This design was run with modified .lib files in place of the original ASAP7 PDK's. Gate delays, capacitances and power were changed (see the excerpt below), so these are not the results of the original ASAP7. The PDK's .lef, .gds and wire RC files are unchanged.

--- src/rtl/cache_controller_pkg.sv ---
// Shared definitions for the direct-mapped write-through cache controller:
// address geometry, field slice positions, FSM encoding and counter helper.
package cache_controller_pkg;

    localparam int TAG_W   = 7;
    localparam int IDX_W   = 6;
    localparam int OFF_W   = 3;
    localparam int ADDR_W  = TAG_W + IDX_W + OFF_W;
    localparam int BLOCK_W = 8 << OFF_W;
    localparam int CNT_W   = 16;

    // Address layout is {tag, index, offset}, offset in the low bits.
    localparam int OFF_LSB = 0;
    localparam int IDX_LSB = OFF_W;
    localparam int TAG_LSB = OFF_W + IDX_W;

    typedef enum logic [1:0] {
        ST_IDLE      = 2'd0,
        ST_COMPARE   = 2'd1,
        ST_ALLOCATE  = 2'd2,
        ST_WRITE_MEM = 2'd3
    } state_t;

    function automatic logic [CNT_W-1:0] sat_inc(input logic [CNT_W-1:0] v);
        return (&v) ? v : v + 1'b1;
    endfunction

endpackage

--- src/rtl/cache_controller_if.sv ---
// Bundle of processor, memory and data-array signals around the controller.
// Handshake: cpu_req is taken only in IDLE, cpu_ready pulses one cycle on completion;
// mem_rd_req/mem_wr_req stay high until a one-cycle mem_ack, which is ignored otherwise.
interface cache_controller_if;
    import cache_controller_pkg::*;

    logic               cpu_req;
    logic               cpu_wr;
    logic [ADDR_W-1:0]  cpu_addr;
    logic [7:0]         cpu_wdata;
    logic [7:0]         cpu_rdata;
    logic               cpu_ready;

    logic               mem_rd_req;
    logic               mem_wr_req;
    logic [ADDR_W-1:0]  mem_addr;
    logic [7:0]         mem_wdata;
    logic [BLOCK_W-1:0] mem_rdata;
    logic               mem_ack;

    logic [IDX_W-1:0]   da_index;
    logic [OFF_W-1:0]   da_offset;
    logic [7:0]         da_wdata;
    logic               da_wr_en;
    logic               da_update;
    logic [BLOCK_W-1:0] da_block;
    logic [7:0]         da_rdata;

    modport master (
        input  cpu_req, cpu_wr, cpu_addr, cpu_wdata, mem_rdata, mem_ack, da_rdata,
        output cpu_rdata, cpu_ready, mem_rd_req, mem_wr_req, mem_addr, mem_wdata,
        output da_index, da_offset, da_wdata, da_wr_en, da_update, da_block
    );

    modport slave (
        output cpu_req, cpu_wr, cpu_addr, cpu_wdata, mem_rdata, mem_ack, da_rdata,
        input  cpu_rdata, cpu_ready, mem_rd_req, mem_wr_req, mem_addr, mem_wdata,
        input  da_index, da_offset, da_wdata, da_wr_en, da_update, da_block
    );

endinterface

--- src/rtl/cache_controller_tag_array.sv ---
// Per-line {valid, tag} store: synchronous write, combinational read.
// Only the valid bits are cleared by reset; stale tags are harmless once invalid.
module cache_controller_tag_array #(
    parameter int TAG_W = 7,
    parameter int IDX_W = 6
) (
    input  logic             clk,
    input  logic             rst,
    input  logic [IDX_W-1:0] rd_index,
    output logic             rd_valid,
    output logic [TAG_W-1:0] rd_tag,
    input  logic             wr_en,
    input  logic [IDX_W-1:0] wr_index,
    input  logic [TAG_W-1:0] wr_tag
);
    localparam int LINES = 1 << IDX_W;

    logic [LINES-1:0] valid_q;
    logic [TAG_W-1:0] tag_q [LINES];

    always_ff @(posedge clk) begin
        if (rst) begin
            valid_q <= '0;
        end else if (wr_en) begin
            valid_q[wr_index] <= 1'b1;
        end
    end

    always_ff @(posedge clk) begin
        if (wr_en && !rst) begin
            tag_q[wr_index] <= wr_tag;
        end
    end

    assign rd_valid = valid_q[rd_index];
    assign rd_tag   = tag_q[rd_index];

endmodule

--- src/rtl/cache_controller.sv ---
// Direct-mapped, write-through, no-write-allocate cache controller with an
// external data array; read misses fetch and install the whole line.
module cache_controller #(
    parameter int TAG_W = cache_controller_pkg::TAG_W,
    parameter int IDX_W = cache_controller_pkg::IDX_W,
    parameter int OFF_W = cache_controller_pkg::OFF_W
) (
    input  logic                        clk,
    input  logic                        rst,
    cache_controller_if.master          bus,
    output logic [15:0]                 hit_cnt,
    output logic [15:0]                 miss_cnt,
    output cache_controller_pkg::state_t dbg_state
);
    import cache_controller_pkg::*;

    localparam int A_W    = TAG_W + IDX_W + OFF_W;
    localparam int IDX_LO = OFF_W;
    localparam int TAG_LO = OFF_W + IDX_W;

    state_t           state_q;
    logic [A_W-1:0]   addr_q;
    logic             wr_q;
    logic [7:0]       wdata_q;
    logic             recmp_q;
    logic [15:0]      hit_q;
    logic [15:0]      miss_q;
    logic             mem_rd_q;
    logic             mem_wr_q;
    logic [A_W-1:0]   mem_addr_q;
    logic [7:0]       mem_wdata_q;

    logic [OFF_W-1:0] l_off;
    logic [IDX_W-1:0] l_idx;
    logic [TAG_W-1:0] l_tag;
    logic             line_valid;
    logic [TAG_W-1:0] line_tag;
    logic             in_compare;
    logic             hit;
    logic             alloc_ack;
    logic             wmem_ack;

    assign l_off = addr_q[OFF_W-1:0];
    assign l_idx = addr_q[IDX_LO +: IDX_W];
    assign l_tag = addr_q[TAG_LO +: TAG_W];

    cache_controller_tag_array #(.TAG_W(TAG_W), .IDX_W(IDX_W)) u_tag_array (
        .clk      (clk),
        .rst      (rst),
        .rd_index (l_idx),
        .rd_valid (line_valid),
        .rd_tag   (line_tag),
        .wr_en    (alloc_ack),
        .wr_index (l_idx),
        .wr_tag   (l_tag)
    );

    // Pulses tied to the hit decision or to mem_ack must appear in the same
    // cycle, so they are decoded from the registered state rather than stored.
    assign in_compare = (state_q == ST_COMPARE) && !rst;
    assign hit        = in_compare && line_valid && (line_tag == l_tag);
    assign alloc_ack  = (state_q == ST_ALLOCATE) && bus.mem_ack && !rst;
    assign wmem_ack   = (state_q == ST_WRITE_MEM) && bus.mem_ack && !rst;

    assign bus.cpu_ready  = (hit && !wr_q) || wmem_ack;
    assign bus.cpu_rdata  = bus.da_rdata;
    assign bus.da_wr_en   = hit && wr_q;
    assign bus.da_update  = alloc_ack;
    assign bus.da_wdata   = wdata_q;
    assign bus.da_block   = bus.mem_rdata;
    assign bus.da_index   = (state_q == ST_IDLE) ? bus.cpu_addr[IDX_LO +: IDX_W] : l_idx;
    assign bus.da_offset  = (state_q == ST_IDLE) ? bus.cpu_addr[OFF_W-1:0] : l_off;
    assign bus.mem_rd_req = mem_rd_q;
    assign bus.mem_wr_req = mem_wr_q;
    assign bus.mem_addr   = mem_addr_q;
    assign bus.mem_wdata  = mem_wdata_q;

    assign hit_cnt   = hit_q;
    assign miss_cnt  = miss_q;
    assign dbg_state = state_q;

    always_ff @(posedge clk) begin
        if (rst) begin
            state_q     <= ST_IDLE;
            recmp_q     <= 1'b0;
            hit_q       <= '0;
            miss_q      <= '0;
            mem_rd_q    <= 1'b0;
            mem_wr_q    <= 1'b0;
            mem_addr_q  <= '0;
            mem_wdata_q <= '0;
        end else begin
            case (state_q)
                ST_IDLE: begin
                    if (bus.cpu_req) begin
                        addr_q  <= bus.cpu_addr;
                        wr_q    <= bus.cpu_wr;
                        wdata_q <= bus.cpu_wdata;
                        state_q <= ST_COMPARE;
                    end
                end
                ST_COMPARE: begin
                    // The re-compare after a line fill is bookkeeping, not a new access.
                    recmp_q <= 1'b0;
                    if (!recmp_q) begin
                        if (hit) hit_q  <= sat_inc(hit_q);
                        else     miss_q <= sat_inc(miss_q);
                    end
                    if (wr_q) begin
                        mem_wr_q    <= 1'b1;
                        mem_addr_q  <= addr_q;
                        mem_wdata_q <= wdata_q;
                        state_q     <= ST_WRITE_MEM;
                    end else if (hit) begin
                        state_q <= ST_IDLE;
                    end else begin
                        mem_rd_q   <= 1'b1;
                        mem_addr_q <= {l_tag, l_idx, {OFF_W{1'b0}}};
                        state_q    <= ST_ALLOCATE;
                    end
                end
                ST_ALLOCATE: begin
                    if (bus.mem_ack) begin
                        mem_rd_q <= 1'b0;
                        recmp_q  <= 1'b1;
                        state_q  <= ST_COMPARE;
                    end
                end
                ST_WRITE_MEM: begin
                    if (bus.mem_ack) begin
                        mem_wr_q <= 1'b0;
                        state_q  <= ST_IDLE;
                    end
                end
                default: state_q <= ST_IDLE;
            endcase
        end
    end

endmodule

--- src/flat_wrapper.sv ---
// flat-port wrapper written by rule: the top's interface ports become plain ports
module cache_controller_flat import cache_controller_pkg::*;
#(
    parameter int TAG_W = cache_controller_pkg::TAG_W,
    parameter int IDX_W = cache_controller_pkg::IDX_W,
    parameter int OFF_W = cache_controller_pkg::OFF_W
)
  (clk, rst, hit_cnt, miss_cnt, dbg_state, bus_cpu_req, bus_cpu_wr, bus_cpu_addr, bus_cpu_wdata, bus_mem_rdata, bus_mem_ack, bus_da_rdata, bus_cpu_rdata, bus_cpu_ready, bus_mem_rd_req, bus_mem_wr_req, bus_mem_addr, bus_mem_wdata, bus_da_index, bus_da_offset, bus_da_wdata, bus_da_wr_en, bus_da_update, bus_da_block);
  cache_controller_if bus_i ();
  input  logic clk;
  input  logic rst;
  output logic [15:0] hit_cnt;
  output logic [15:0] miss_cnt;
  output cache_controller_pkg::state_t dbg_state;
  input wire logic [$bits(bus_i.cpu_req)-1:0] bus_cpu_req;
  input wire logic [$bits(bus_i.cpu_wr)-1:0] bus_cpu_wr;
  input wire logic [$bits(bus_i.cpu_addr)-1:0] bus_cpu_addr;
  input wire logic [$bits(bus_i.cpu_wdata)-1:0] bus_cpu_wdata;
  input wire logic [$bits(bus_i.mem_rdata)-1:0] bus_mem_rdata;
  input wire logic [$bits(bus_i.mem_ack)-1:0] bus_mem_ack;
  input wire logic [$bits(bus_i.da_rdata)-1:0] bus_da_rdata;
  output wire logic [$bits(bus_i.cpu_rdata)-1:0] bus_cpu_rdata;
  output wire logic [$bits(bus_i.cpu_ready)-1:0] bus_cpu_ready;
  output wire logic [$bits(bus_i.mem_rd_req)-1:0] bus_mem_rd_req;
  output wire logic [$bits(bus_i.mem_wr_req)-1:0] bus_mem_wr_req;
  output wire logic [$bits(bus_i.mem_addr)-1:0] bus_mem_addr;
  output wire logic [$bits(bus_i.mem_wdata)-1:0] bus_mem_wdata;
  output wire logic [$bits(bus_i.da_index)-1:0] bus_da_index;
  output wire logic [$bits(bus_i.da_offset)-1:0] bus_da_offset;
  output wire logic [$bits(bus_i.da_wdata)-1:0] bus_da_wdata;
  output wire logic [$bits(bus_i.da_wr_en)-1:0] bus_da_wr_en;
  output wire logic [$bits(bus_i.da_update)-1:0] bus_da_update;
  output wire logic [$bits(bus_i.da_block)-1:0] bus_da_block;
  assign bus_i.cpu_req = bus_cpu_req;
  assign bus_i.cpu_wr = bus_cpu_wr;
  assign bus_i.cpu_addr = bus_cpu_addr;
  assign bus_i.cpu_wdata = bus_cpu_wdata;
  assign bus_i.mem_rdata = bus_mem_rdata;
  assign bus_i.mem_ack = bus_mem_ack;
  assign bus_i.da_rdata = bus_da_rdata;
  assign bus_cpu_rdata = bus_i.cpu_rdata;
  assign bus_cpu_ready = bus_i.cpu_ready;
  assign bus_mem_rd_req = bus_i.mem_rd_req;
  assign bus_mem_wr_req = bus_i.mem_wr_req;
  assign bus_mem_addr = bus_i.mem_addr;
  assign bus_mem_wdata = bus_i.mem_wdata;
  assign bus_da_index = bus_i.da_index;
  assign bus_da_offset = bus_i.da_offset;
  assign bus_da_wdata = bus_i.da_wdata;
  assign bus_da_wr_en = bus_i.da_wr_en;
  assign bus_da_update = bus_i.da_update;
  assign bus_da_block = bus_i.da_block;
  cache_controller #(.TAG_W(TAG_W), .IDX_W(IDX_W), .OFF_W(OFF_W)) u_core (.clk(clk), .rst(rst), .bus(bus_i), .hit_cnt(hit_cnt), .miss_cnt(miss_cnt), .dbg_state(dbg_state));
endmodule
--- config.mk ---
export PLATFORM = asap7
export DESIGN_NAME = cache_controller_flat
export DESIGN_NICKNAME = d
export VERILOG_FILES = /design/src/rtl/cache_controller_pkg.sv /design/src/rtl/cache_controller_if.sv /design/src/rtl/cache_controller_tag_array.sv /design/src/rtl/cache_controller.sv /design/src/flat_wrapper.sv
export SDC_FILE = /design/constraint.sdc
export NUM_CORES = 1
export LEC_CHECK = 0
export BUFFER_PORTS_ARGS = -buffer_cell BUFx2_ASAP7_75t_R
export CAP_MARGIN = 20
export CORE_ASPECT_RATIO = 2
export CORE_MARGIN = 1
export CORE_UTILIZATION = 56
export CORNER = TC
export CTS_BUF_LIST = BUFx8_ASAP7_75t_R
export DETAILED_ROUTE_END_ITERATION = 12
export GPL_TIMING_DRIVEN = 0
export PLACE_DENSITY = 0.8
export SLEW_MARGIN = 40
export SYNTH_ARGS = -nofsm -noshare
export SYNTH_HDL_FRONTEND = slang
export SYNTH_HIERARCHICAL = 1
export SYNTH_MINIMUM_KEEP_SIZE = 0
export SYNTH_SLANG_ARGS = --single-unit
export TC_NLDM_LIB_FILES = /design/modified/asap7sc7p5t_AO_RVT_TT_nldm_211120.lib /design/modified/asap7sc7p5t_INVBUF_RVT_TT_nldm_220122.lib /design/modified/asap7sc7p5t_OA_RVT_TT_nldm_211120.lib /design/modified/asap7sc7p5t_SIMPLE_RVT_TT_nldm_211120.lib /design/modified/asap7sc7p5t_SEQ_RVT_TT_nldm_220123.lib
--- constraint.sdc ---
# times in ps, capacitances in fF
create_clock -name clk -period 810 [get_ports clk]
set_input_delay 81 -clock clk [delete_from_list [all_inputs] [get_ports clk]]
set_output_delay 81 -clock clk [all_outputs]
set_load 1 [all_outputs]
--- asap7_excerpts/config.mk ---
# From asap7/config.mk (excerpt)
# A value set with ?= is a default, which the design's own settings replace.
export DONT_USE_CELLS          = *x1p*_ASAP7* *xp*_ASAP7*
export DONT_USE_CELLS          += SDF* ICG*
export IO_PLACER_H             ?= M4
export IO_PLACER_V             ?= M5
export MIN_ROUTING_LAYER       ?= M2
export MIN_CLK_ROUTING_LAYER   ?= M4
export MAX_ROUTING_LAYER       ?= M7
--- asap7_excerpts/tech.lef ---
# From asap7/lef/asap7_tech_1x_201209.lef (excerpt)
LAYER M2
  TYPE ROUTING ;
  DIRECTION HORIZONTAL ;
  WIDTH 0.018 ;
  PITCH 0.045 0.036 ;
END M2
LAYER M3
  TYPE ROUTING ;
  DIRECTION VERTICAL ;
  PITCH 0.036 ;
  WIDTH 0.018 ;
END M3
LAYER M4
  TYPE ROUTING ;
  DIRECTION HORIZONTAL ;
  PITCH 0.048 ;
  WIDTH 0.024 ;
END M4
LAYER M5
  TYPE ROUTING ;
  DIRECTION VERTICAL ;
  PITCH 0.048 ;
  WIDTH 0.024 ;
END M5
LAYER M6
  TYPE ROUTING ;
  DIRECTION HORIZONTAL ;
  PITCH 0.064 ;
  WIDTH 0.032 ;
END M6
LAYER M7
  TYPE ROUTING ;
  DIRECTION VERTICAL ;
  PITCH 0.064 ;
  WIDTH 0.032 ;
  TYPE ROUTING ;
  DIRECTION VERTICAL ;
END M7
# From asap7/lef/asap7sc7p5t_28_R_1x_220121a.lef (excerpt)
SITE asap7sc7p5t
  CLASS CORE ;
  SIZE 0.054 BY 0.270 ;
END asap7sc7p5t
--- asap7_excerpts/setRC.tcl ---
# From asap7/setRC.tcl (excerpt)
# Resistance in kohm and capacitance in fF, per um of wire. Final timing uses extracted values instead.
set_layer_rc -layer M2 -resistance 4.62311E-02 -capacitance 1.84542E-01
set_layer_rc -layer M3 -resistance 3.63251E-02 -capacitance 1.53955E-01
set_layer_rc -layer M4 -resistance 2.03083E-02 -capacitance 1.89434E-01
set_layer_rc -layer M5 -resistance 1.93005E-02 -capacitance 1.71593E-01
set_layer_rc -layer M6 -resistance 1.18619E-02 -capacitance 1.76146E-01
set_layer_rc -layer M7 -resistance 1.25311E-02 -capacitance 1.47030E-01
set_wire_rc -signal -resistance 3.23151E-02 -capacitance 1.73323E-01
set_wire_rc -clock -resistance 5.13971E-02 -capacitance 1.44549E-01
--- asap7_excerpts/modified/cells.lib ---
/* modified .lib: these are not the original PDK's values */
/* An excerpt, not the whole library; the values are the modified ones that the flow read. Cells:
   for some kinds of gate, the type with the most total area after synthesis (run 1). Some cells of
   the worst setup path after layout (run 1) are included. Delay tables are given for some arcs of
   that path, cut to the rows and columns near its slews and loads. Where several tables fit an
   arc's edges, the slowest sets its delay; tables that set no delay on this path are left out.
   Further tables are examples, with their first few index points only. All files have the units and
   conditions of the first. Other cells, attributes and tables are omitted. */
/* /design/modified/asap7sc7p5t_AO_RVT_TT_nldm_211120.lib (modified) */
library (asap7sc7p5t_AO_RVT_TT_nldm_211120) {
  delay_model : table_lookup;
  capacitive_load_unit (1,ff);
  leakage_power_unit : "1pW";
  time_unit : "1ps";
  voltage_unit : "1V";
  nom_voltage : 0.7;
  lu_table_template (delay_template_7x7_x1) {
    variable_1 : input_net_transition;
    variable_2 : total_output_net_capacitance;
  }
  power_lut_template (power_template_7x7_x1) {
    variable_1 : input_transition_time;
    variable_2 : total_output_net_capacitance;
  }
  cell (AO21x1_ASAP7_75t_R) {
    area : 0.08748;
    leakage_power () {
      value : 185.639;
    }
    pin (Y) {
      direction : output;
      function : "(A1 * A2) + (B)";
      internal_power () {
        related_pin : "B";
        when : "(!A1 * !A2)";
        rise_power (power_template_7x7_x1) {
          index_1 ("5, 10");
          index_2 ("0.72, 1.44, 2.88");
          values ( \
            "0.155651, 0.161894, 0.167005", \
            "0.149244, 0.155135, 0.160434" \
          );
        }
      }
    }
    pin (A1) {
      direction : input;
      capacitance : 0.633868;
    }
    pin (A2) {
      direction : input;
      capacitance : 0.649823;
    }
    pin (B) {
      direction : input;
      capacitance : 0.65064;
    }
  }
  cell (AO31x2_ASAP7_75t_R) {
    area : 0.23328;
    pin (Y) {
      direction : output;
      function : "(A1 * A2 * A3) + (B)";
      timing () {
        related_pin : "A3";
        timing_sense : positive_unate;
        timing_type : combinational;
        cell_fall (delay_template_7x7_x1) {
          index_1 ("10, 20, 40");
          index_2 ("2.88, 5.76, 11.52");
          values ( \
            "30.947, 37.5591, 49.7009", \
            "34.2426, 40.8484, 52.992", \
            "39.9966, 46.6779, 58.8036" \
          );
        }
      }
    }
    pin (A1) {
      direction : input;
      capacitance : 1.26262;
    }
    pin (A2) {
      direction : input;
      capacitance : 1.17527;
    }
    pin (A3) {
      direction : input;
      capacitance : 1.16354;
    }
    pin (B) {
      direction : input;
      capacitance : 1.03942;
    }
  }
}
/* /design/modified/asap7sc7p5t_INVBUF_RVT_TT_nldm_220122.lib (modified) */
library (asap7sc7p5t_INVBUF_RVT_TT_nldm_211120) {
  lu_table_template (delay_template_7x7_x1) {
    variable_1 : input_net_transition;
    variable_2 : total_output_net_capacitance;
  }
  cell (BUFx2_ASAP7_75t_R) {
    area : 0.0729;
    leakage_power () {
      value : 211.46;
    }
    pin (Y) {
      direction : output;
      function : "A";
    }
    pin (A) {
      direction : input;
      capacitance : 0.560993;
    }
  }
  cell (BUFx3_ASAP7_75t_R) {
    area : 0.08748;
    pin (Y) {
      direction : output;
      function : "A";
      timing () {
        related_pin : "A";
        timing_sense : positive_unate;
        timing_type : combinational;
        cell_fall (delay_template_7x7_x1) {
          index_1 ("40, 80");
          index_2 ("5.76, 11.52");
          values ( \
            "47.8409, 57.1503", \
            "60.3164, 69.9442" \
          );
        }
      }
    }
    pin (A) {
      direction : input;
      capacitance : 0.661069;
    }
  }
  cell (INVx1_ASAP7_75t_R) {
    area : 0.04374;
    leakage_power () {
      value : 100.271;
    }
    pin (Y) {
      direction : output;
      function : "!A";
    }
    pin (A) {
      direction : input;
      capacitance : 0.830704;
    }
  }
  cell (INVx3_ASAP7_75t_R) {
    area : 0.0729;
    pin (Y) {
      direction : output;
      function : "!A";
      timing () {
        related_pin : "A";
        timing_sense : negative_unate;
        timing_type : combinational;
        cell_rise (delay_template_7x7_x1) {
          index_1 ("20, 40, 80, 160");
          index_2 ("1.44, 2.88");
          values ( \
            "14.2298, 18.4153", \
            "18.9378, 24.9404", \
            "25.4252, 33.7213", \
            "34.2817, 45.5048" \
          );
        }
      }
    }
    pin (A) {
      direction : input;
      capacitance : 2.36759;
    }
  }
}
/* /design/modified/asap7sc7p5t_OA_RVT_TT_nldm_211120.lib (modified) */
library (asap7sc7p5t_OA_RVT_TT_nldm_211120) {
  lu_table_template (delay_template_7x7_x1) {
    variable_1 : input_net_transition;
    variable_2 : total_output_net_capacitance;
  }
  cell (OA211x2_ASAP7_75t_R) {
    area : 0.11664;
    leakage_power () {
      value : 275.696;
    }
    pin (Y) {
      direction : output;
      function : "(A1 * B * C) + (A2 * B * C)";
      timing () {
        related_pin : "A2";
        timing_sense : positive_unate;
        timing_type : combinational;
        cell_fall (delay_template_7x7_x1) {
          index_1 ("40, 80, 160");
          index_2 ("1.44, 2.88");
          values ( \
            "51.7939, 56.5582", \
            "65.0188, 70.0273", \
            "83.5785, 88.9966" \
          );
        }
      }
    }
    pin (A1) {
      direction : input;
      capacitance : 0.629639;
    }
    pin (A2) {
      direction : input;
      capacitance : 0.666811;
    }
    pin (B) {
      direction : input;
      capacitance : 0.508017;
    }
    pin (C) {
      direction : input;
      capacitance : 0.521746;
    }
  }
}
/* /design/modified/asap7sc7p5t_SIMPLE_RVT_TT_nldm_211120.lib (modified) */
library (asap7sc7p5t_SIMPLE_RVT_TT_nldm_211120) {
  lu_table_template (delay_template_7x7_x1) {
    variable_1 : input_net_transition;
    variable_2 : total_output_net_capacitance;
  }
  power_lut_template (power_template_7x7_x1) {
    variable_1 : input_transition_time;
    variable_2 : total_output_net_capacitance;
  }
  cell (AND3x1_ASAP7_75t_R) {
    area : 0.08748;
    leakage_power () {
      value : 171.292;
    }
    pin (Y) {
      direction : output;
      function : "(A * B * C)";
    }
    pin (A) {
      direction : input;
      capacitance : 0.760784;
    }
    pin (B) {
      direction : input;
      capacitance : 0.713389;
    }
    pin (C) {
      direction : input;
      capacitance : 0.712454;
    }
  }
  cell (AND3x4_ASAP7_75t_R) {
    area : 0.20412;
    pin (Y) {
      direction : output;
      function : "(A * B * C)";
      timing () {
        related_pin : "B";
        timing_sense : positive_unate;
        timing_type : combinational;
        cell_rise (delay_template_7x7_x1) {
          index_1 ("20, 40");
          index_2 ("2.88, 5.76");
          values ( \
            "51.5838, 58.5774", \
            "58.9124, 65.9322" \
          );
        }
      }
    }
    pin (A) {
      direction : input;
      capacitance : 1.28344;
    }
    pin (B) {
      direction : input;
      capacitance : 1.22917;
    }
    pin (C) {
      direction : input;
      capacitance : 1.27038;
    }
  }
  cell (NAND2x1_ASAP7_75t_R) {
    area : 0.08748;
    leakage_power () {
      value : 143.24;
    }
    pin (Y) {
      direction : output;
      function : "(!A) + (!B)";
      timing () {
        related_pin : "A";
        timing_sense : negative_unate;
        timing_type : combinational;
        cell_rise (delay_template_7x7_x1) {
          index_1 ("5, 10, 20");
          index_2 ("0.72, 1.44");
          values ( \
            "11.2073, 14.4086", \
            "13.0599, 16.3663", \
            "17.0108, 20.2549" \
          );
        }
      }
    }
    pin (A) {
      direction : input;
      capacitance : 1.13871;
    }
    pin (B) {
      direction : input;
      capacitance : 1.13888;
    }
  }
  cell (NOR2x1_ASAP7_75t_R) {
    area : 0.08748;
    leakage_power () {
      value : 109.964;
    }
    pin (Y) {
      direction : output;
      function : "(!A * !B)";
      timing () {
        related_pin : "A";
        timing_sense : negative_unate;
        timing_type : combinational;
        cell_fall (delay_template_7x7_x1) {
          index_1 ("10, 20");
          index_2 ("5.76, 11.52");
          values ( \
            "38.9562, 65.6951", \
            "43.8489, 70.5551" \
          );
        }
      }
      internal_power () {
        related_pin : "B";
        rise_power (power_template_7x7_x1) {
          index_1 ("5, 10, 20");
          index_2 ("0.72, 1.44, 2.88");
          values ( \
            "0.36721, 0.374407, 0.379578", \
            "0.355569, 0.366642, 0.369714", \
            "0.347575, 0.353475, 0.360031" \
          );
        }
      }
    }
    pin (A) {
      direction : input;
      capacitance : 1.20163;
    }
    pin (B) {
      direction : input;
      capacitance : 1.22062;
    }
  }
  cell (OR4x1_ASAP7_75t_R) {
    area : 0.10206;
    pin (Y) {
      direction : output;
      function : "(A) + (B) + (C) + (D)";
      timing () {
        related_pin : "D";
        timing_sense : positive_unate;
        timing_type : combinational;
        cell_fall (delay_template_7x7_x1) {
          index_1 ("5, 10, 20, 40");
          index_2 ("2.88, 5.76");
          values ( \
            "65.8077, 81.1652", \
            "67.1936, 82.5563", \
            "69.8132, 85.1661", \
            "74.4932, 89.8414" \
          );
        }
      }
    }
    pin (A) {
      direction : input;
      capacitance : 0.602137;
    }
    pin (B) {
      direction : input;
      capacitance : 0.557374;
    }
    pin (C) {
      direction : input;
      capacitance : 0.553255;
    }
    pin (D) {
      direction : input;
      capacitance : 0.572904;
    }
  }
  cell (OR5x1_ASAP7_75t_R) {
    area : 0.11664;
    leakage_power () {
      value : 134.439;
    }
    pin (Y) {
      direction : output;
      function : "(A) + (B) + (C) + (D) + (E)";
    }
    pin (A) {
      direction : input;
      capacitance : 0.521828;
    }
    pin (B) {
      direction : input;
      capacitance : 0.474364;
    }
    pin (C) {
      direction : input;
      capacitance : 0.472686;
    }
    pin (D) {
      direction : input;
      capacitance : 0.473322;
    }
    pin (E) {
      direction : input;
      capacitance : 0.511003;
    }
  }
  cell (XNOR2x2_ASAP7_75t_R) {
    area : 0.16038;
    leakage_power () {
      value : 439.959;
    }
    pin (Y) {
      direction : output;
      function : "(A * B) + (!A * !B)";
    }
    pin (A) {
      direction : input;
      capacitance : 1.12828;
    }
    pin (B) {
      direction : input;
      capacitance : 1.0908;
    }
  }
  cell (XOR2x1_ASAP7_75t_R) {
    area : 0.17496;
    pin (Y) {
      direction : output;
      function : "(A * !B) + (!A * B)";
      timing () {
        related_pin : "B";
        timing_sense : negative_unate;
        timing_type : combinational;
        when : "A";
        cell_rise (delay_template_7x7_x1) {
          index_1 ("10, 20");
          index_2 ("0.72, 1.44, 2.88");
          values ( \
            "18.4149, 23.4326, 32.9847", \
            "21.8875, 27.3369, 36.9397" \
          );
        }
      }
    }
    pin (A) {
      direction : input;
      capacitance : 1.76204;
    }
    pin (B) {
      direction : input;
      capacitance : 1.76619;
    }
  }
}
/* /design/modified/asap7sc7p5t_SEQ_RVT_TT_nldm_220123.lib (modified) */
library (asap7sc7p5t_SEQ_RVT_TT_nldm_220123) {
  lu_table_template (delay_template_7x7) {
    variable_1 : input_net_transition;
    variable_2 : total_output_net_capacitance;
  }
  power_lut_template (passive_power_template_7x1) {
    variable_1 : input_transition_time;
  }
  cell (DFFHQNx1_ASAP7_75t_R) {
    area : 0.2916;
    leakage_power () {
      value : 319.334;
    }
    pin (QN) {
      direction : output;
      function : "IQN";
      timing () {
        related_pin : "CLK";
        timing_sense : non_unate;
        timing_type : rising_edge;
        cell_fall (delay_template_7x7) {
          index_1 ("10, 20, 40");
          index_2 ("2.88, 5.76, 11.52");
          values ( \
            "84.3495, 101.623, 130.293", \
            "88.8965, 106.174, 134.855", \
            "96.7191, 113.999, 142.702" \
          );
        }
      }
    }
    pin (CLK) {
      direction : input;
      capacitance : 0.688367;
      internal_power () {
        when : "(!D * !QN)";
        fall_power (passive_power_template_7x1) {
          index_1 ("5, 10");
          values ( \
            "0.694343, 0.69019" \
          );
        }
      }
    }
    pin (D) {
      direction : input;
      capacitance : 0.810292;
    }
    ff (IQN,IQNN) {
      clocked_on : "CLK";
      next_state : "!D";
    }
  }
}
# results with the modified .lib
Cells and area after synthesis (run 1), for the excerpt's cell types
{ "synth_cells_by_type": {"columns": ["cell_type", "n", "area_um2"], "rows": [
  ["DFFHQNx1", 598, 174.377],
  ["AO21x1", 480, 41.990],
  ["NOR2x1", 393, 34.380],
  ["NAND2x1", 363, 31.755],
  ["OA211x2", 252, 29.393],
  ["BUFx2", 229, 16.694],
  ["INVx1", 360, 15.746],
  ["AND3x1", 80, 6.998],
  ["OR5x1", 55, 6.415],
  ["BUFx3", 45, 3.937],
  ["OR4x1", 24, 2.449],
  ["XNOR2x2", 13, 2.085],
  ["AO31x2", 4, 0.933],
  ["XOR2x1", 5, 0.875],
  ["INVx3", 1, 0.073],
  ["other types (28)", 338, 39.789],
  ["all cells", 3240, 407.890]
]} }

Slew, load and delay along the final worst setup path (run 1)
With extracted wires. A load is pins plus wire; the timer also models wire resistance, so a delay can differ from the table's value at that load.
{ "layout_path_start": {"path_kind": "register to output", "launch_clk_at_ps": 136.2} }
{ "layout_path_arcs": {"columns": ["cell_type", "pins", "edges", "wire_delay_in_ps", "input_slew_ps", "fanout", "output_load_fF", "arc_delay_ps", "t_out_ps"], "rows": [
  ["DFFHQNx1", "CLK -> QN", "rise -> fall", 0.0, 24.0, 2, 3.47, 93.8, 230.0],
  ["INVx3", "A -> Y", "fall -> rise", 0.4, 55.2, 3, 2.24, 25.2, 255.6],
  ["BUFx3", "A -> Y", "rise -> rise", 0.2, 28.9, 4, 5.92, 40.5, 296.3],
  ["BUFx3", "A -> Y", "rise -> rise", 0.9, 31.4, 1, 2.10, 33.9, 331.1],
  ["NOR2x1", "A -> Y", "rise -> fall", 0.4, 15.8, 5, 7.03, 47.1, 378.6],
  ["BUFx3", "A -> Y", "fall -> fall", 1.2, 79.5, 10, 9.88, 65.6, 445.5],
  ["OA211x2", "B -> Y", "fall -> fall", 3.6, 44.2, 1, 1.24, 59.3, 508.4],
  ["OR4x1", "D -> Y", "fall -> fall", 0.2, 17.8, 2, 2.93, 69.3, 577.9],
  ["OA211x2", "A2 -> Y", "fall -> fall", 0.6, 41.5, 1, 1.29, 51.8, 630.2],
  ["AO31x2", "A3 -> Y", "fall -> fall", 0.1, 18.0, 1, 2.88, 33.3, 663.6],
  ["XOR2x1", "B -> Y", "fall -> rise", 0.6, 19.1, 2, 1.80, 29.4, 693.6],
  ["AND4x2", "B -> Y", "rise -> rise", 0.2, 51.6, 2, 2.64, 80.3, 774.1],
  ["AND3x4", "B -> Y", "rise -> rise", 0.4, 38.0, 5, 4.63, 62.2, 836.7],
  ["AND2x4", "B -> Y", "rise -> rise", 0.4, 31.8, 1, 2.09, 41.8, 878.9],
  ["BUFx6f", "A -> Y", "rise -> rise", 0.4, 17.8, 1, 1.32, 24.6, 903.9]
]} }
{ "layout_capture": {"arrival_time_ps": 904.0, "t_required_ps": 729.0, "setup_slack_ps": -175.0} }

# results with the modified .lib
==> results of run 1 <==
stage by stage:
step | cell area [µm²] | power [mW] | worst slack [ps]
final | 460 | 2.97 | -175
after global routing | 460 | 3.00 | -187
after CTS | 459 | 2.93 | -172
after detailed placement | 430 | 2.03 | -192
after global placement | 430 | 2.02 | -184
after floorplan | 409 | 1.84 | -60.7
where the power goes:
group          switching (mW)  internal [mW]  total (mW)
Sequential             0.0342           1.12        1.15
Clock                   0.403          0.476       0.880
Combinational           0.476          0.457       0.933
area by class of cell:
type / instances / share of cell area
Clock buffer: 81 / 0.0308
Tap cell: 282 / 0.0179
Buffer: 329 / 0.0711
Sequential cell: 598 / 0.379
Clock inverter: 49 / 0.00516
Multi-Input combinational cell: 1948 / 0.412
Inverter: 368 / 0.0359
Timing Repair Buffer: 285 / 0.0486
placed cells by master, fill, tap and decap left out, types with 5 or more instances in the layout:
master / count
DFFHQNx1: 598
AO21x1: 478
BUFx2: 413
INVx1: 392
NOR2x1: 392
NAND2x1: 362
OA211x2: 252
OA21x2: 100
BUFx3: 86
BUFx8: 82
BUFx6f: 82
AND3x1: 79
OR5x1: 55
AND2x4: 40
OR4x1: 24
OR3x1: 22
AND2x2: 21
BUFx4f: 21
OAI21x1: 17
AO33x2: 16
INVx2: 14
AND4x1: 14
XNOR2x2: 13
AO21x2: 12
BUFx12f: 11
NOR2x2: 8
AND4x2: 6
OR2x2: 6
INVx4: 5
XOR2x1: 5
registers in the layout, indices dropped and copies added (netlist names):
signal and cells:
u_core/miss_cnt 16, u_core/addr_q 16, u_core/bus.mem_addr 16, u_core/bus.mem_rd_req 1, u_core/u_tag_array/valid_q 64, u_core/bus.da_wdata 8, u_core/recmp_q 1, u_core/bus.mem_wr_req 1
u_core/wr_q 1, u_core/hit_cnt 16, u_core/u_tag_array/tag_q 448, u_core/bus.mem_wdata 8, u_core/dbg_state 2
cells in the mapped netlist (all sizes together) (4+ instances only):
master  count
OA211     252
AND2       60
AO33       16
AOI21       4
AO21      490
OAI21      17
AND3       83
NAND2     363
XNOR2      14
BUF       329
AND4       20
XOR2        7
NOR2      398
OR5        55
OA21      100
DFFHQN    598
OR3        22
INV       368
AO31        4
OR4        25
OR2         6
worst paths after layout:
check	to	slack, ps
setup / recovery	bus_da_wr_en	-175
hold / removal	u_core/addr_q[12]$_DFFE_PP_	21
setup reg to reg	u_core/hit_cnt[3]$_SDFFE_PP0P_	-163
hold reg to reg	u_core/u_tag_array/valid_q[0]$_SDFFE_PP0P_	79
worst register-to-register path: stages, from the launching register on:
cell and delay, ps:
DFFHQNx1 92, INVx3 45, INVx4 36, AND2x4 66, BUFx6f 48, OA211x2 48, OR5x1 75, AO33x2 66
AO21x1 41, XOR2x1 39, AND5x2 76, BUFx3 34, BUFx6f 25, AND4x2 74, BUFx6f 38, AND4x2 61
XNOR2x2 63, AND2x2 36
logic make-up after synthesis:
logic type      Yosys count  synth area share
compound gates          888             0.218
xor+xnor                 21           0.00847
buf+inv                 697             0.111
flops                   598             0.428
simple gates           1036             0.235
layer usage:
metal | vias up | track usage | part of all wire
M1 | 11400 | - | -
M6 | 6 | 0 | 0.00043
M7 | - | 0.00287 | 0.0021
M5 | 10 | 0.0631 | 0.061
M2 | 16700 | 0.339 | 0.30
M4 | 529 | 0.0541 | 0.15
M3 | 2880 | 0.336 | 0.49
repair_timing:
action,4_1_cts,5_1_grt
setup buffers,38,9
hold buffers,54,0
gates resized for setup,115,12
hold endpoints to repair,32,0
gates cloned,9,0
endpoints found under the setup margin,52,50
pin swaps,31,25
==> impl_results.md, run 1 <==
* GRT Total Usage at 0.163
* Via/cell ratio at roughly 8.0
* Total routed wirelength at 11700 µm
* Post-Route Skew at 10.2 ps
* Hold Crit Class: in2reg
* M3 WL at 5700 µm
* Ys async rst share at 0
* First-pass GRT wire length at 16600 µm
* Worst slew pin tran at 163 ps
* Drt drc at 0
* HPWL after detailed placement at 8310 µm
* R2R cell count at 17
* Pin count of the biggest net entering global routing at 11
* Leakage Power at 697 nW
* Clk buf depth at 3
* Worst r2r src: u_core/addr_q[4]$_DFFE_PP_
* Slowest stage delay, CP at 94 ps
* TritonRoute pass-1 iters at 4
* Area growth, synth to finish at 12.8%
* Clock buffer count from CTS at a little under 80
* Fillers at 3631
* Sink Count at ~600
* Placed cell count at 3701
* Worst hold slack at around 21 ps
* Post-Syn Instances at 3240
* Count of final setup violators at 50
* Setup WS post-layout at -175 ps
* Worst Path Required at 729 ps
* Hold Path Origin: bus_cpu_addr[12]
* GPL Wtd Cong at 0.669
* M4 wire length at about 1800 µm
* CP Max Fanout at 10
* # port buffers at about 180
* Post-synthesis sequential area ratio at 0.428
* Status: finished with violations
* Net Count, Synth at 3341
* Avg Inst Size Synth at ~0.13 µm²
* DRT M2 WL at between 3000 and 4000 µm
* Failing checks: setup timing
* FF/Latch Area at 174 µm²
* Root Driver: BUFx8
* PwrDens at 6450 mW/mm²
* Area contributors post-synth: DFFHQNx1 43%, AO21x1 10%, NOR2x1 8.4%
* WL/cell at 2.97 µm
* Arrival @ worst endpoint at between 900 and 1000 ps
* Setup CP Type: reg2out
* Final Core Density at 0.636
* Share of layout cells above drive strength 1 at 0.330
* Hold Path Stages at 4
* # nets final at 3708
* Crit path max-delay family: simple AND/OR/NAND/NOR gates
* Buf/Inv on CP at 5
* Crit end category: primary output
* Final Max Tran Viols at 0
* CP cell instances: INVx3, BUFx3, BUFx3, NOR2x1, BUFx3, OA211x2, OR4x1, OA211x2, AO31x2, XOR2x1, AND4x2, AND3x4, AND2x4, BUFx6f
* ANT nets after route at 0
* Startpoint type of the worst setup path: flip-flop
* Post-synthesis instance area at 408 µm²
* Die Wd at 21.1 µm
* Clock H-tree levels at 3
* Synth top area share at 0.428
* Primary FF master, synth: DFFHQNx1
* Synthesis-stage register bit count at 598
* Multi-input logic area at between 150 and 200 µm²
* Detailed Route Iter0 Violations at approximately 730
* CP dominant cell by count: BUFx3
* Site Rows at 141
* Reg clk slew, reported paths at 25 ps
* Yosys cell types at 43
* Vias at 31500
* Yosys warns at 34
* Core Region at 724 µm²
* Highest clock rate at between 1 and 1.5 GHz
* Slew Limit Headroom at 0.489
* Slowest CP cell: DFFHQNx1
* CTS tree: built
* Worst skew pair latency at 138 ps
* Final hold vios at 0
* Total gr overflow at 0
* RSZ-0062 raised after global routing: yes
* Critical Path Source: u_core/addr_q[5]$_DFFE_PP_
* Non-filler instance count after layout at 3940
* Synth area leader: DFFHQNx1
* TNS Setup at -4716 ps
* Number of diodes at 0
* Max Cap Viol at 0
* Initial Util at 0.564
* Total die area at 847 µm²
* CP Depth at 14
* Fin crit share at 1.22
* Die Ht at 40.2 µm
* I/O Pins at 253
* Worst IR drop on VDD at 2.38 mV
* Min Tclk post-route at slightly below 1000 ps
* Number of global-route vias before repair at approximately 28000
Power figures use the tool's default switching activity.
==> run 2: changes to the inputs <==
--- a/config.mk
+++ b/config.mk
@@ -9,12 +9,12 @@
 export CAP_MARGIN = 20
 export CORE_ASPECT_RATIO = 2
 export CORE_MARGIN = 1
-export CORE_UTILIZATION = 56
+export CORE_UTILIZATION = 62
 export CORNER = TC
 export CTS_BUF_LIST = BUFx8_ASAP7_75t_R
 export DETAILED_ROUTE_END_ITERATION = 12
 export GPL_TIMING_DRIVEN = 0
-export PLACE_DENSITY = 0.8
+export PLACE_DENSITY = 0.84
 export SLEW_MARGIN = 40
 export SYNTH_ARGS = -nofsm -noshare
 export SYNTH_HDL_FRONTEND = slang
==> constraint.sdc (replaced) <==
# times in ps, capacitances in fF
create_clock -name clk -period 990 [get_ports clk]
set_input_delay 99 -clock clk [delete_from_list [all_inputs] [get_ports clk]]
set_output_delay 99 -clock clk [all_outputs]
set_load 1 [all_outputs]
# results with the modified .lib
==> impl_results.md, run 2 (synthesized netlist as in run 1, its figures left out) <==
* Die Ht at ~38 µm
* Reg clk slew, reported paths at approximately 25 ps
* R2R cell count at 17
* M4 wire length at about 1800 µm
* GRT Total Usage at 0.174
* Root Driver: BUFx8
* Number of global-route vias before repair at 27600
* Vias at 31600
* Count of final setup violators at 2
* Total die area at 771 µm²
* Most flops, register: u_core/u_tag_array/tag_q
* GPL Wtd Cong at 0.660
* # nets final at ~3700
* WL/cell at 2.96 µm
* # port buffers at 179
* Clock H-tree levels at 3
* M3 WL at about 5600 µm
* Total gr overflow at 0
* Post-Route Skew at about 13 ps
* Final hold vios at 0
* Worst Path Required at between 800 and 900 ps
* First-pass GRT wire length at 16400 µm
* Max Cap Viol at 0
* Sink Count at 598
* R2R setup slack at -0.9 ps
* Detailed Route Iter0 Violations at 771
* Crit end category: primary output
* I/O Pins at 253
* Worst r2r src: u_core/addr_q[3]$_DFFE_PP_
* Share of layout cells above drive strength 1 at 0.324
* CTS tree: built
* Pin count of the biggest net entering global routing at 20
* Site Rows at around 130
* Worst IR drop on VDD at 1.90 mV
* TritonRoute pass-1 iters at 7
* DRT M2 WL at 3340 µm
* Max reg flops at 448
* Die Wd at 20.1 µm
* Leakage Power at 685 nW
* Worst skew pair latency at between 100 and 150 ps
* Most frequent cells in the layout: 597 x DFFHQNx1, 478 x AO21x1, 391 x NOR2x1
* Drt drc at 0
* Grt M4 use at 0.0519
* Core Region at 654 µm²
* Setup CP Type: reg2out
* Highest clock rate at 1.01 GHz
* Hold Path Stages at 3
* Worst hold slack at 12.9 ps
* ANT nets after route at 0
* Commonest non-fill, non-tap cell in the layout: DFFHQNx1
* Worst r2r dst: u_core/hit_cnt[11]$_SDFFE_PP0P_
* Status: finished with violations
* Hold Crit Class: in2reg
* Hold Path Origin: bus_cpu_wdata[4]
* Initial Util at 0.623
* Routing usage on M3 at 0.363
* PwrDens at 5310 mW/mm²
* Setup WS post-layout at -3.44 ps
* Dpl ws at -128 ps
* RSZ-0062 raised after global routing: yes
* HPWL after detailed placement at between 8000 and 9000 µm
* Slew Limit Headroom at 0.475
* Largest registers: u_core/u_tag_array/tag_q x448, u_core/u_tag_array/valid_q x64
* Fin crit share at 1.00
* Min Tclk post-route at 993 ps
* Top Usage Layer GRT: M2
* Startpoint type of the worst setup path: flip-flop
* CP Max Fanout at 5
* Arrival @ worst endpoint at 894 ps
* Final Max Tran Viols at 0
* Via/cell ratio at 8.14
* M2 Use GR at 0.366
* Area growth, synth to finish at 11.6%
* Total routed wirelength at 11500 µm
* Failing checks: setup timing
* Number of diodes at 0
* Worst hold endpoint: u_core/bus.da_wdata[4]$_DFFE_PP_
* Worst slew pin tran at 168 ps
* Clk buf depth at 3
* Clock buffer count from CTS at 76
[run 2: area by class of cell]
type	count	area, µm²
fillers	3298	199
plain buffers	328	32.2
clock inverters	51	2.57
repair inverters	1	0.0729
inverters	368	16.5
multi-input cells	1948	189
repair buffers	242	18.7
well taps	268	7.81
clock buffers	79	13.8
flip-flops and latches	598	174
[run 2: critical path, cell delays in order, from the launching register on]
cell and delay [ps]:
DFFHQNx1 93, INVx3 45, BUFx6f 44, NOR2x2 41, BUFx2 73, OA211x2 66
OR5x1 74, AND4x1 44, AO21x2 38, XOR2x1 37, AND5x2 76, AND3x4 57
AND2x4 38, BUFx6f 24
[run 2: metal layers]
| metal | vias to the layer above | share of wire |
|---|---|---|
| M5 | 15 | 0.061 |
| M2 | 16700 | 0.29 |
| M3 | 3113 | 0.49 |
| M7 | - | 0.00026 |
| M1 | 11300 | - |
| M6 | 2 | 0.0017 |
| M4 | 555 | 0.16 |
[run 2: report_power, final]
group	internal [mW]	switching, mW	total, mW
Clock	0.382	0.333	0.715
Combinational	0.371	0.387	0.759
Sequential	0.917	0.0280	0.945
Total	1.67	0.749	2.42
[run 2: how the worst max path moves through the flow]
stage               slack, ps  cells after the start                       start                              end
global placement         -124                     13  u_core/addr_q[5]$_DFFE_PP_  u_core/hit_cnt[11]$_SDFFE_PP0P_
finish                     -3                     13  u_core/addr_q[4]$_DFFE_PP_                     bus_da_wr_en
floorplan                  55                     13  u_core/addr_q[5]$_DFFE_PP_  u_core/hit_cnt[11]$_SDFFE_PP0P_
detailed placement       -128                     13  u_core/addr_q[5]$_DFFE_PP_  u_core/hit_cnt[11]$_SDFFE_PP0P_
CTS                       -10                     13  u_core/addr_q[4]$_DFFE_PP_                     bus_da_wr_en
global route              -14                     13  u_core/addr_q[4]$_DFFE_PP_                     bus_da_wr_en
[run 2: timing repair]
action / CTS / global route
gates cloned: 9 / 1
hold buffers: 26 / 0
setup endpoints to repair: 51 / 2
setup buffers: 26 / 5
hold endpoints to repair: 30 / 0
resized for setup: 124 / 27
pin swaps: 13 / 11
[run 2: through the flow]
step / cells / total power [mW] / area [µm²] / utilization / setup TNS [ps]
floorplan: 3240 / 1.50 / 408 / - / 0
global placement: 3687 / 1.64 / 429 / 0.655 / -3553
detailed placement: 3687 / 1.64 / 429 / 0.655 / -3737
CTS: 3877 / 2.38 / 454 / 0.693 / -9.57
global route: 3883 / 2.44 / 455 / 0.696 / -27.3
finish: 3883 / 2.42 / 455 / 0.696 / -4.29
==> run 3: changes to the inputs <==
==> constraint.sdc (replaced) <==
# times in ps, capacitances in fF
create_clock -name clk -period 990 [get_ports clk]
set_input_delay 49.5 -clock clk [delete_from_list [all_inputs] [get_ports clk]]
set_output_delay 49.5 -clock clk [all_outputs]
set_load 1 [all_outputs]
# results with the modified .lib
==> impl_results.md, run 3 (synthesized netlist as in run 1, its figures left out) <==
* Status: finished, final reports clean
* CP cell instances: INVx3, BUFx6f, NOR2x2, BUFx6f, BUFx3, BUFx3, OA211x2, OR5x1, AND4x1, AO21x1, XOR2x1, AND4x2, AND3x4, AND2x2, BUFx2
* CP Depth at 15
* Worst skew pair latency at 140 ps
* Slowest CP cell: DFFHQNx1
* Final Max Tran Viols at 0
* Worst slew pin tran at 181 ps
* Max Cap Viol at 0
* Worst hold slack at around 13 ps
* GRT Total Usage at 0.174
* Combinational group share of total power at 0.308
* I/O Pins at 253
* Number of diodes at 0
* Die Wd at 20.1 µm
* P_int at 1.66 mW
* Area growth, synth to finish at 11.9%
* Clock H-tree levels at 3
* CTS tree: built
* Die Ht at ~38 µm
* Total gr overflow at 0
* Core Region at about 650 µm²
* Site Rows at 134
* Reg clk slew, reported paths at roughly 25 ps
* Sink Count at 598
* Sw power at 743 µW
* Post-Route Skew at 13.2 ps
* Leakage Power at 684 nW
* Clk buf depth at 3
* Pin count of the biggest net entering global routing at 11
* Worst Path Required at between 900 and 1000 ps
* Min Tclk post-route at between 900 and 1000 ps
* Most flops, register: u_core/u_tag_array/tag_q
* First-pass GRT wire length at 16400 µm
* HPWL after detailed placement at 8120 µm
* Startpoint type of the worst setup path: flip-flop
* # nets final at 3701
* Initial Util at 0.623
* Worst IR drop on VDD at 1.89 mV
* Vias at 31600
* Final hold vios at 0
* Slowest stage delay, CP at 95 ps
* Clock buffer count from CTS at 76
* # port buffers at around 180
* Total routed wirelength at around 11000 µm
* Setup CP Type: reg2out
* Non-filler instance count after layout at 3920
* PwrDens at 5260 mW/mm²
* Placed cell count at 3687
* WL/cell at between 2 and 3 µm
* GPL Wtd Cong at 0.660
* RSZ-0062 raised after global routing: no
* FF/Latch Area at 174 µm²
* Drt drc at 0
* Hold Crit Class: in2reg
* Slew Limit Headroom at 0.433
* Via/cell ratio at approximately 8
* Buf/Inv on CP at 6
* Detailed Route Iter0 Violations at 786
* Fin area at 456 µm²
* Root Driver: BUFx8
* Most frequent cells in the layout: 598 x DFFHQNx1, 480 x AO21x1, 453 x BUFx2
* Share of layout cells above drive strength 1 at 0.330
* Total die area at 771 µm²
* Largest registers: u_core/u_tag_array/tag_q x448, u_core/u_tag_array/valid_q x64
* R2R cell count at 16
* Power, Total at 2.40 mW
* M2 Use GR at 0.363
* Routing usage on M3 at 0.367
* Fillers at 3255
* Max reg flops at 448
* Arrival @ worst endpoint at slightly above 900 ps
* Crit end category: primary output
* Dpl cell area at approximately 430 µm²
* Crit path max-delay family: simple AND/OR/NAND/NOR gates
* Power share of the sequential group at 0.394
* CP Max Fanout at 6
* Commonest non-fill, non-tap cell in the layout: DFFHQNx1
* TritonRoute pass-1 iters at 6
* Fin crit share at 0.991
* Power share of the clock group at 0.298
* ANT nets after route at 0
* Grt M4 use at 0.0531
* Count of final setup violators at 0
* Number of global-route vias before repair at 27900
* Hold Path Stages at 5
* Multi-input logic area at 189 µm²
* Top Usage Layer GRT: M3
* Highest clock rate at 1.02 GHz
* Net Sw Frac at 0.309
## run 3: timing repair
action,in CTS,in global routing
gates cloned,1,1
hold buffers,82,0
endpoints found under the hold margin,36,0
pin swaps,4,3
setup buffers,14,6
setup endpoints to repair,51,2
gates resized for setup,41,64
## run 3: worst paths after layout
kind,from,to,slack (ps)
worst min register to register,u_core/u_tag_array/valid_q[0]$_SDFFE_PP0P_,u_core/u_tag_array/valid_q[0]$_SDFFE_PP0P_,80
worst min-delay path,bus_cpu_wdata[4],u_core/bus.da_wdata[4]$_DFFE_PP_,13
worst max-delay path,u_core/addr_q[4]$_DFFE_PP_,bus_da_wr_en,9
worst max register to register,u_core/addr_q[4]$_DFFE_PP_,u_core/hit_cnt[11]$_SDFFE_PP0P_,17
## run 3: final cells by class
type,count,area share
repair buffers,282,0.0464
clock buffers,79,0.0303
plain buffers,328,0.0688
clock inverters,51,0.00562
flip-flops and latches,598,0.382
multi-input cells,1946,0.414
inverters,368,0.0361
well taps,268,0.0171
## run 3: worst register-to-register path, stage delays in order (launching register included)
cell,delay (ps)
DFFHQNx1,95
INVx3,46
BUFx6f,41
NOR2x2,37
BUFx6f,50
BUFx3,30
BUFx3,30
OA211x2,49
OR5x1,76
AND4x1,42
AO21x1,38
XOR2x1,37
AND4x2,92
AND4x2,96
AND4x2,94
XNOR2x1,51
AND2x4,45
## run 3: power groups by stage
stage / logic (mW) / clock network (mW) / registers [mW]
6_report: 0.740 / 0.715 / 0.945
4_1_cts: 0.700 / 0.712 / 0.944
3_3_place_gp: 0.661 / 0 / 0.980
5_1_grt: 0.745 / 0.734 / 0.946
2_1_floorplan: 0.517 / 0 / 0.978
3_5_place_dp: 0.664 / 0 / 0.981
## run 3: stage by stage
step / util / setup WS, ps / setup TNS (ps)
2_1_floorplan: - / 55.0 / 0
3_3_place_gp: 0.655 / -124 / -3454
3_5_place_dp: 0.655 / -128 / -3638
4_1_cts: 0.693 / 7.40 / 0
5_1_grt: 0.697 / 2.22 / 0
6_report: 0.697 / 8.77 / 0
## run 3: layer usage
| layer | share of wire | routed length (µm) | vias up |
|---|---|---|---|
| M1 | - | - | 11400 |
| M5 | 0.056 | 637 | 13 |
| M6 | 0.0014 | 16 | 2 |
| M2 | 0.29 | 3290 | 16600 |
| M4 | 0.16 | 1840 | 523 |
| M3 | 0.49 | 5660 | 3098 |
| M7 | 0.00044 | 5 | - |
